==> src/rtl/demux_pkg.sv <==
// Shared types and helpers for the 1:4 demux dispatch controller.
package demux_pkg;

    localparam int N_OUT = 4;
    localparam int SEL_W = 2;

    // IDLE: nothing held. HOLD: one word held and offered on out_valid[sel].
    typedef enum logic {
        ST_IDLE = 1'b0,
        ST_HOLD = 1'b1
    } state_t;

    // Expand a 2-bit channel select into a one-hot channel valid vector.
    function automatic logic [3:0] onehot4(input logic [SEL_W-1:0] sel);
        logic [3:0] v;
        v = 4'b0000;
        v[sel] = 1'b1;
        return v;
    endfunction

endpackage

==> src/rtl/rr_pick4.sv <==
// Round-robin picker over four channels: first set bit of mask at or after ptr, wrapping 3->0.
module rr_pick4
    import demux_pkg::*;
(
    input  logic [3:0]       mask,
    input  logic [SEL_W-1:0] ptr,
    output logic [SEL_W-1:0] idx,
    output logic             found
);

    logic [7:0]       dbl;
    logic [3:0]       rot;
    logic [SEL_W-1:0] off;

    // Rotate so ptr sits at bit 0, priority-encode the lowest set bit, then rotate back.
    always_comb begin
        dbl = {mask, mask};
        rot = dbl[ptr +: 4];
        off = '0;
        for (int i = 3; i >= 0; i--) begin
            if (rot[i]) begin
                off = SEL_W'(i);
            end
        end
        found = |rot;
        idx   = ptr + off;
    end

endmodule

==> src/rtl/demux_dispatch_ctrl.sv <==
// Sequencing controller for a 1:4 demux: holds one word and steers it to an explicit or
// round-robin channel, with per-channel backpressure and a drop pulse for disabled targets.
//
// Handshake: a word moves on any interface in a cycle where valid and ready are both high at the
// rising clock edge. Valid, once raised on an output channel, stays high with stable data and
// select until that channel's ready is seen; ready never depends on valid on the same interface.
module demux_dispatch_ctrl
    import demux_pkg::*;
#(
    parameter int DATA_W = 8,
    parameter int N_OUT  = 4
)
(
    input  logic              clk,
    input  logic              rst_n,
    input  logic              in_valid,
    output logic              in_ready,
    input  logic [DATA_W-1:0] in_data,
    input  logic [1:0]        in_dest,
    input  logic              in_dest_en,
    input  logic [N_OUT-1:0]  ch_en,
    output logic [N_OUT-1:0]  out_valid,
    input  logic [N_OUT-1:0]  out_ready,
    output logic [DATA_W-1:0] out_data,
    output logic [1:0]        sel,
    output logic              drop,
    output logic              busy
);

    state_t            state_q, state_d;
    logic [DATA_W-1:0] data_q,  data_d;
    logic [SEL_W-1:0]  sel_q,   sel_d;
    logic [SEL_W-1:0]  rr_q,    rr_d;
    logic [N_OUT-1:0]  valid_q, valid_d;
    logic              drop_q,  drop_d;

    logic [SEL_W-1:0]  rr_idx;
    logic              rr_found;
    logic [SEL_W-1:0]  target;
    logic              target_ok;
    logic              out_xfer;
    logic              in_rdy;
    logic              in_xfer;

    rr_pick4 u_pick (
        .mask  (ch_en),
        .ptr   (rr_q),
        .idx   (rr_idx),
        .found (rr_found)
    );

    // Target resolution and handshake qualifiers for the current cycle.
    always_comb begin
        target    = in_dest_en ? in_dest : rr_idx;
        target_ok = in_dest_en ? ch_en[in_dest] : rr_found;
        out_xfer  = (state_q == ST_HOLD) & out_ready[sel_q];
        // Round-robin with an empty mask has nowhere to go, so refuse the word outright.
        in_rdy    = ((state_q == ST_IDLE) | out_xfer) & (in_dest_en | rr_found);
        in_xfer   = in_valid & in_rdy;
    end

    // Next-state logic: retire the held word on out_xfer, then load any newly accepted word.
    always_comb begin
        state_d = state_q;
        data_d  = data_q;
        sel_d   = sel_q;
        valid_d = valid_q;
        rr_d    = rr_q;
        drop_d  = 1'b0;

        case (state_q)
            ST_IDLE: begin
                state_d = ST_IDLE;
            end
            ST_HOLD: begin
                if (out_xfer) begin
                    state_d = ST_IDLE;
                    valid_d = '0;
                end
            end
            default: begin
                state_d = ST_IDLE;
                valid_d = '0;
            end
        endcase

        if (in_xfer) begin
            if (target_ok) begin
                // Same-cycle retire and load keeps HOLD: no idle bubble between words.
                state_d = ST_HOLD;
                data_d  = in_data;
                sel_d   = target;
                valid_d = onehot4(target);
                if (!in_dest_en) begin
                    rr_d = target + SEL_W'(1);
                end
            end else begin
                // Explicit destination is disabled: swallow the word and flag it.
                drop_d = 1'b1;
            end
        end
    end

    // State, holding register, round-robin pointer and drop pulse.
    always_ff @(posedge clk or negedge rst_n) begin
        if (!rst_n) begin
            state_q <= ST_IDLE;
            data_q  <= '0;
            sel_q   <= '0;
            valid_q <= '0;
            rr_q    <= '0;
            drop_q  <= 1'b0;
        end else begin
            state_q <= state_d;
            data_q  <= data_d;
            sel_q   <= sel_d;
            valid_q <= valid_d;
            rr_q    <= rr_d;
            drop_q  <= drop_d;
        end
    end

    assign in_ready  = in_rdy;
    assign out_valid = valid_q;
    assign out_data  = data_q;
    assign sel       = sel_q;
    assign drop      = drop_q;
    assign busy      = (state_q == ST_HOLD);

endmodule

==> config.mk <==
export PLATFORM = ihp-sg13g2
export DESIGN_NAME = demux_dispatch_ctrl
export DESIGN_NICKNAME = d
export VERILOG_FILES = /design/src/rtl/demux_pkg.sv /design/src/rtl/rr_pick4.sv /design/src/rtl/demux_dispatch_ctrl.sv
export SDC_FILE = /design/constraint.sdc
export NUM_CORES = 1
export LEC_CHECK = 0
export ABC_CLOCK_PERIOD_IN_PS = 1500
export BUFFER_PORTS_ARGS = -buffer_cell sg13g2_buf_4
export CAP_MARGIN = 10
export CORE_AREA = 18 18 81 84
export CTS_BUF_LIST = sg13g2_buf_8
export DETAILED_ROUTE_END_ITERATION = 8
export DIE_AREA = 0 0 99 102
export GPL_TIMING_DRIVEN = 0
export PLACE_DENSITY = 0.7
export SYNTH_ARGS = -nofsm -noshare
export SYNTH_HDL_FRONTEND = slang
export SYNTH_SLANG_ARGS = --single-unit
==> constraint.sdc <==
create_clock -name clk -period 1.5 [get_ports clk]
set_input_delay 0.3 -clock clk [delete_from_list [all_inputs] [get_ports clk]]
set_output_delay 0.3 -clock clk [all_outputs]
set_load 0.005 [all_outputs]
==> results of run 1 <==
timing repair:
item	4_1_cts	5_1_grt
gates resized for setup	3	1
setup endpoints to repair	7	4
setup buffers	0	3
cloned	0	0
stage by stage:
step | setup slack [ps] | TNS [ps] | area (um^2) | cells | power [W]
CTS | 34.11 | 0 | 2417 | 131 | 0.002054
global route | -4.619 | -6.105 | 2440 | 134 | 0.002153
detailed placement | -271.9 | -1608 | 2279 | 124 | 0.001662
floorplan | 332.0 | 0 | 1698 | 82 | 0.001321
finish | 96.54 | 0 | 2440 | 134 | 0.002049
global placement | 202.6 | 0 | 2250 | 120 | 0.001637
area by class of cell:
type	instances	area [um^2]
clock inverters	2	10.89
fillers	195	1569
plain buffers	2	68.95
inverters	4	21.77
clock buffers	5	117.9
repair buffers	45	611.5
multi-input cells	58	725.8
flip-flops and latches	18	883.6
kinds of logic after synthesis:
family	Yosys count	synth area share [%]
AOI/OAI and AO/OA	11	6.940
DFF	18	51.93
xor gates and xnor gates	1	0.8547
and+or+nand+nor	32	16.77
muxes	14	18.16
buffers and inverters	6	5.342
metal layers:
metal   part of all wire [%]  vias up  GRT usage (%)
Metal4                   1.4        0              0
Metal5                     0        -              0
Metal2                    53      344          13.21
Metal3                    45       12          8.250
Metal1                     -      408              -
registers in the layout (all words and copies together) (netlist names):
register   count
out_data       8
drop           1
busy           1
out_valid      4
sel            2
rr_q           2
report_power, final:
group	switching (W)	internal [W]
clock network	0.000128	0.000249
registers	0.0000899	0.000927
logic	0.000213	0.000442
total	0.000431	0.00162
worst max-delay path, delay by kind of cell, from the launching register on:
kind            cells  cell delay (ps)
buf+inv             4              400
simple gates        4              380
mux                 1              250
flops               1              200
compound gates      1               50
path summary, 6_finish.rpt:
check | startpoint | end | slack [ps] | cells past startpoint
max | sel[0] | out_valid[3] | 100 | 10
min | out_valid[1] | out_valid[1] | 300 | 2
max reg2reg | sel[0] | out_valid[3] | 100 | 10
min reg2reg | out_valid[1] | out_valid[1] | 300 | 2
max in group asynchronous | rst_n | out_data[2] | 600 | 3
min in group asynchronous | rst_n | rr_q[0] | 350 | 1
cell usage in the layout (no fill, tap or decap), types with 2 or more instances in the layout:
cell type	count
o21ai_1	5
buf_4	39
a22oi_1	2
mux2_2	8
buf_1	5
mux4_1	2
nand3_1	5
buf_8	6
nor3_1	2
dfrbpq_1	17
nand2_1	6
nor2_1	2
or2_1	2
mux2_1	4
and2_1	3
nand2b_1	6
nor2b_1	3
a221oi_1	2
inv_1	6
==> flow_summary.yaml, run 1 <==
status:
  status: "finished, final reports clean"
die:
  die_x_um: 99
  core_area_um2: 4010
  die_h_um: 102
  initial_core_util_pct: 42.35
  num_rows: 17
  die_area_um2: 10100
  taps: 0
  io_pins: 39
synthesis:
  syn_area_um2: 1698
  syn-num-nets: 104
  synth_warnings: 1
  syn_inst: 82
  avgSynthCellArea_um2: 20.71
  yosysSeqAreaShare_pct: 51.93
  synthDistinctLibCells: 24
  synth_top_cell_area_share_pct: 51.93
  synth_most_common_cell: "dfrbpq_1"
  synth.top_cells.by_count: "dfrbpq_1 (18), mux2_2 (8), nand2_1 (6), nand2b_1 (6)"
  synth_ff_type: "dfrbpq_1"
  synth_seq_cells: 18
  synthTopCellsByArea: "dfrbpq_1 (52%), mux2_2 (9.4%), mux4_1 (4.5%), mux2_1 (4.3%), nand2b_1 (3.2%)"
  yosysTopAreaCell: "dfrbpq_1"
clocking:
  cts-root-buf: "buf_8"
  htreeDepth: 2
  path_clk_slew_ps: 30
  clock_sinks: 18
  clock_latency_ps: 140
  cts_tree: "done"
  numCtsBuffers: 5
  ctsHoldBuffers: 0
  cts_buffer_depth: 2
route:
  vias: 764
  wl_metal3_um: 1577
  drc: 0
  wl_um: 3491
  first_iter_violations: 44
  dr.pass1.iters: 4
  viasPerCell: 5.701
  wl_metal4_um: 49
  ant_nets: 0
  wl_metal2_um: 1864
  routedWlPerCell_um: 26.05
timing:
  hold_viol: 0
  setup_viol_count_final: 0
  whs_ps: 295.3
  fmax_ghz: 0.7125
  worstMarginPinSlew_ps: 225.1
  relSlewSlack_pct: 91.02
  fin_crit_sh_pct: 93.56
  slew_viol_final: 0
  drv_fanout: 0
  finalCriticalPeriod_ps: 1403
  clock-skew-final_ps: 0.9591
job:
  maxCapViolCount: 0
place:
  place_hpwl_um: 2843
  globalplace.congestion: 0.5269
  portBuffers: 38
critical_path:
  path_cells: "mux4_1, nand2b_2, nand2_2, or2_1, buf_8, buf_4, buf_16, buf_2, nand3_1, o21ai_1"
  end_kind: "flop"
  crit_path_max_incr_delay_ps: 250
  start_kind: "flop"
  crit_slowest_cell: "mux4_1"
  crit_type: "flop to flop"
  crit_path_max_fanout: 8
  crit_arrival_ps: 1410
  cp.required_ps: 1510
power:
  cellLeakagePower_nw: 122.2
  power.density_nw_per_um2: 839.7
  vdd_drop_max_mv: 2.881
global_routing:
  grt_usage_pct: 5.246
  grt_max_degree: 9
  grt_first_pass_wirelength_um: 5544
  grt_pass1_vias: 795
  grt-ovfl-total: 0
  antenna_found_initial: 0
final_layout:
  drive_above_1_share_pct: 43.28
  utilization_pct: 60.86
  area_growth_pct: 43.70
  num_antenna_cells: 0
  nets: 156
hold_path:
  hold_path_class: "flop to flop"
Note: power is estimated with default switching activity, not from simulation.
==> inputs of run 2 (changes only) <==
--- a/config.mk
+++ b/config.mk
@@ -13,7 +13,7 @@
 export DETAILED_ROUTE_END_ITERATION = 8
 export DIE_AREA = 0 0 99 102
 export GPL_TIMING_DRIVEN = 0
-export PLACE_DENSITY = 0.7
+export PLACE_DENSITY = 0.72
 export SYNTH_ARGS = -nofsm -noshare
 export SYNTH_HDL_FRONTEND = slang
 export SYNTH_SLANG_ARGS = --single-unit
==> flow_summary.yaml, run 2 (synthesized netlist as in run 1, its figures left out) <==
power:
  vdd_drop_max_mv: 5.891
  finalPower_w: 0.002051
  power.density_nw_per_um2: 831.3
  cellLeakagePower_nw: 119.2
critical_path:
  cp.required_ps: 1510
  start_kind: "flop"
  crit_type: "flop to flop"
  crit_arrival_ps: 1360
  end_kind: "flop"
  crit_path_max_fanout: 8
route:
  ant_nets: 0
  drc: 0
  dr.pass1.iters: 4
  vias: 744
  first_iter_violations: 45
  routedWlPerCell_um: 25.38
  wl_um: 3426
  viasPerCell: 5.511
final_layout:
  mostFrequentLayoutCells: "buf_4 (38), dfrbpq_1 (17), mux2_2 (8)"
  largest_reg_flops: 8
  area_growth_pct: 45.30
  num_antenna_cells: 0
  final_common_cell: "buf_4"
  nets: 157
  instances_no_fill: 135
  finalInstanceArea_um2: 2468
  drive_above_1_share_pct: 43.70
clocking:
  clock_sinks: 18
  path_clk_slew_ps: 30
  clock_latency_ps: 140
  cts_buffer_depth: 2
  numCtsBuffers: 5
  htreeDepth: 2
  cts-root-buf: "buf_8"
  cts_tree: "done"
  ctsHoldBuffers: 0
global_routing:
  antenna_found_initial: 0
  grt_first_pass_wirelength_um: 5450
  grt_usage_pct: 5.069
  grt_pass1_vias: 811
  grt_max_degree: 9
  grt-ovfl-total: 0
timing:
  fmax_ghz: 0.7429
  finalCriticalPeriod_ps: 1346
  setup_viol_count_final: 0
  slew_viol_final: 0
  drv_fanout: 0
  fin_crit_sh_pct: 89.74
  hold_viol: 0
  worstMarginPinSlew_ps: 226.6
  relSlewSlack_pct: 90.96
  fin_tns_setup_ps: 0
  rsz0062_at_grt: "false"
  clock-skew-final_ps: 1.913
  fin_ws_ps: 154.0
job:
  maxCapViolCount: 0
place:
  place_hpwl_um: 2790
  placed_area_um2: 2286
  portBuffers: 38
  dp_cells: 125
  globalplace.congestion: 0.5280
  dp_slack_ps: -274.7
die:
  taps: 0
  io_pins: 39
  core_area_um2: 4010
  die_h_um: 102
  initial_core_util_pct: 42.35
  die_x_um: 99
  num_rows: 17
  die_area_um2: 10100
status:
  status: "finished, final reports clean"
hold_path:
  hold_path_class: "flop to flop"
run 2: changes by cell type in the layout (fill, tap and decap cells not counted), sizes merged:
cell / change
buf: +1
run 2: layout make-up:
type                       count  area, um^2
fill                         205        1542
clock inverter                 2       10.89
clock buffer                   5       117.9
buffer                         2       68.95
sequential                    18       883.6
inverter                       4       21.77
timing repair buffer          46       627.8
multi-input combinational     58       736.6
run 2: worst paths after layout:
| check | startpoint | end | slack [ps] | depth (start not counted) |
|---|---|---|---|---|
| setup / recovery | sel[0] | out_valid[1] | 150 | 10 |
| hold / removal | out_valid[2] | out_valid[2] | 290 | 2 |
| setup reg to reg | sel[0] | out_valid[1] | 150 | 10 |
| hold reg to reg | out_valid[2] | out_valid[2] | 290 | 2 |
| max in group asynchronous | rst_n | out_data[5] | 730 | 3 |
| min in group asynchronous | rst_n | out_valid[3] | 470 | 2 |
run 2: routing by layer:
layer	track usage (%)	wire, um	vias to the layer above	share of wire, %
Metal2	12.32	1779	327	52
Metal5	0	0	-	0
Metal3	8.324	1638	6	48
Metal1	-	-	411	-
Metal4	0	8	0	0.23
run 2: report_power, final:
group,total [W],internal (W),switching (W)
sequential,0.00102,0.000927,0.0000895
clock,0.000374,0.000249,0.000125
combinational,0.000661,0.000448,0.000212
run 2: critical path, cell delays in order, from the launching register on:
cell	delay, ps
dfrbpq_2	200
mux4_1	230
nand2b_2	150
nand2_2	60
or2_1	90
buf_8	80
buf_8	90
buf_16	70
buf_2	110
nand3_1	90
o21ai_1	50
run 2: through the flow:
stage	util, %	hold WS, ps
floorplan	-	274.1
global placement	56.11	281.1
detailed placement	57.01	284.6
CTS	60.45	292.9
global route	61.54	322.1
finish	61.54	286.4
run 2: timing repair:
| action | CTS | global route |
|---|---|---|
| cloned | 0 | 0 |
| setup buffers | 0 | 3 |
| pin swaps | 0 | 1 |
| endpoints found under the setup margin | 7 | 4 |
| gates resized for setup | 3 | 3 |
==> inputs of run 3 (changes only) <==
--- a/config.mk
+++ b/config.mk
@@ -5,6 +5,7 @@
 export SDC_FILE = /design/constraint.sdc
 export NUM_CORES = 1
 export LEC_CHECK = 0
+export ABC_AREA = 1
 export ABC_CLOCK_PERIOD_IN_PS = 1500
 export BUFFER_PORTS_ARGS = -buffer_cell sg13g2_buf_4
 export CAP_MARGIN = 10
@@ -13,7 +14,7 @@
 export DETAILED_ROUTE_END_ITERATION = 8
 export DIE_AREA = 0 0 99 102
 export GPL_TIMING_DRIVEN = 0
-export PLACE_DENSITY = 0.72
+export PLACE_DENSITY = 0.79
 export SYNTH_ARGS = -nofsm -noshare
 export SYNTH_HDL_FRONTEND = slang
 export SYNTH_SLANG_ARGS = --single-unit
==> flow_summary.yaml, run 3 <==
route:
  dr.pass1.iters: 4
  first_iter_violations: 52
  viasPerCell: 5.361
  routedWlPerCell_um: 22.66
  drc: 0
  wl_metal3_um: 1647
  wl_um: 4146
  vias: 981
  wl_metal4_um: 50
  wl_metal2_um: 2448
  ant_nets: 0
clocking:
  cts_tree: "done"
  ctsHoldBuffers: 0
  numCtsBuffers: 5
  path_clk_slew_ps: 20
  cts_buffer_depth: 2
  cts-root-buf: "buf_8"
  clock_sinks: 18
  clock_latency_ps: 140
  htreeDepth: 2
synthesis:
  synth_top_cell_area_share_pct: 44.92
  avgSynthCellArea_um2: 15.34
  synth_most_common_cell: "nand2_1"
  synthDistinctLibCells: 20
  synth_seq_cells: 18
  synthTopCellsByArea: "dfrbpq_1 (45%), nand2_1 (11%), nand2_2 (9.4%), nand3_1 (6.9%), mux2_1 (5.5%)"
  synth.top_cells.by_count: "nand2_1 (30), dfrbpq_1 (18), nand2_2 (17)"
  syn_area_um2: 1963
  yosysTopAreaCell: "dfrbpq_1"
  yosysSeqAreaShare_pct: 44.92
  synth_warnings: 1
  synth_ff_type: "dfrbpq_1"
  syn_inst: 128
  syn-num-nets: 150
timing:
  hold_viol: 0
  whs_ps: 299.2
  setup_viol_count_final: 0
  worstMarginPinSlew_ps: 225.3
  finalCriticalPeriod_ps: 1399
  fin_ws_ps: 101.4
  drv_fanout: 0
  slew_viol_final: 0
  fin_crit_sh_pct: 93.24
  relSlewSlack_pct: 91.02
  clock-skew-final_ps: 0.4565
  fmax_ghz: 0.7150
final_layout:
  area_growth_pct: 40.39
  final_common_cell: "buf_4"
  drive_above_1_share_pct: 41.53
  nets: 205
  finalInstanceArea_um2: 2756
  num_antenna_cells: 0
  mostFrequentLayoutCells: "buf_4 (39), nand2_1 (29), nand2_2 (18)"
  largest_reg_flops: 8
  nFillCells: 190
place:
  portBuffers: 38
  place_hpwl_um: 3438
  dp_slack_ps: -293.1
  placed_area_um2: 2551
  globalplace.congestion: 0.4936
global_routing:
  grt_first_pass_wirelength_um: 6624
  grt_usage_pct: 6.174
  grt-ovfl-total: 0
  grt_max_degree: 9
  grt_pass1_vias: 999
  antenna_found_initial: 0
die:
  io_pins: 39
  initial_core_util_pct: 48.96
  die_x_um: 99
  num_rows: 17
  die_h_um: 102
  die_area_um2: 10100
  core_area_um2: 4010
  taps: 0
job:
  maxCapViolCount: 0
critical_path:
  ff2ff_setup_slack_ps: 100
  crit_slowest_cell: "dfrbpq_1"
  path_cells: "buf_8, buf_8, inv_8, nand3_1, nand2_2, nand2_2, nor3_2, a22oi_1, nand2_2, nor2b_2, buf_8, buf_4, mux2_1"
  crit_arrival_ps: 1420
  crit_path_max_fanout: 8
  start_kind: "flop"
  crit_path_max_incr_delay_ps: 180
  cp.required_ps: 1520
  crit_type: "flop to flop"
  end_kind: "flop"
  rr_worst_depth: 13
  timing.rr.end: "out_data[5]"
  r2r_start: "rr_q[1]"
hold_path:
  min_from: "out_valid[0]"
  min_to: "out_valid[0]"
  holdPathStages: 2
  hold_path_class: "flop to flop"
power:
  cellLeakagePower_nw: 102.8
  power.density_nw_per_um2: 921.7
  finalPower_w: 0.002540
  vdd_drop_max_mv: 5.674
status:
  status: "finished, final reports clean"
## run 3: changes by cell type after synthesis, sizes merged, moves of 2 or more
cell | before | now
mux4 | 2 | 0
or2 | 2 | 0
a221oi | 2 | 0
nand3 | 5 | 15
a21oi | 1 | 4
inv | 4 | 11
nand2b | 7 | 5
o21ai | 5 | 8
and2 | 3 | 0
mux2 | 12 | 8
nand2 | 7 | 47
## run 3: critical path, delay by kind of cell, from the launching register on
kind / cells / cell delay [ps]
simple gates: 6 / 400
compound gates: 1 / 130
flops: 1 / 180
buf+inv: 5 / 400
mux: 1 / 180
## run 3: cell type report
class | count | area, um^2 | share of cell area [%]
flip-flops and latches | 18 | 883.6 | 32.06
multi-input cells | 97 | 959.8 | 34.83
inverters | 11 | 87.09 | 3.160
clock inverters | 2 | 10.89 | 0.3950
plain buffers | 2 | 47.17 | 1.712
repair buffers | 48 | 649.6 | 23.57
clock buffers | 5 | 117.9 | 4.279
## run 3: repair_timing
action / CTS / global route
gates resized for setup: 4 / 6
setup buffers: 1 / 4
setup endpoints to repair: 12 / 14
pin swaps: 0 / 4
## run 3: per-stage QoR
step           cells  util, %  TNS [ps]
2_1_floorplan    128        -         0
3_3_place_gp     166    62.71         0
3_5_place_dp     171    63.62     -1847
4_1_cts          179    67.29         0
5_1_grt          183    68.73    -4.512
6_report         183    68.73         0
## run 3: logic make-up (layout without fill, tap and decap cells)
group / Yosys count / count (layout) / synth area share [%]
mux: 8 / 8 / 7.579
buf+inv: 13 / 68 / 6.747
simple gates: 74 / 74 / 33.46
compound gates: 15 / 15 / 7.298
flops: 18 / 18 / 44.92
## run 3: per-layer routing
| layer | part of all wire [%] | global-route usage [%] |
|---|---|---|
| Metal2 | 59 | 16.78 |
| Metal3 | 40 | 8.733 |
| Metal4 | 1.2 | 0 |
| Metal5 | 0 | 0 |
## run 3: worst max path at each step
| stage | from | end | cells past startpoint |
|---|---|---|---|
| 6_report | rr_q[1] | out_data[5] | 13 |
| 5_1_grt | rr_q[0] | out_data[5] | 12 |
| 4_1_cts | rr_q[1] | out_data[5] | 13 |
| 3_5_place_dp | rr_q[1] | out_data[5] | 13 |
| 3_3_place_gp | ch_en[2] | out_data[2] | 11 |
| 2_1_floorplan | rr_q[0] | out_data[1] | 10 |
## run 3: where the power goes
part,switching (W),total (W),internal (W)
Combinational,0.000505,0.00109,0.000585
Clock,0.000130,0.000379,0.000249
Sequential,0.000116,0.00107,0.000955
Total,0.000751,0.00254,0.00179
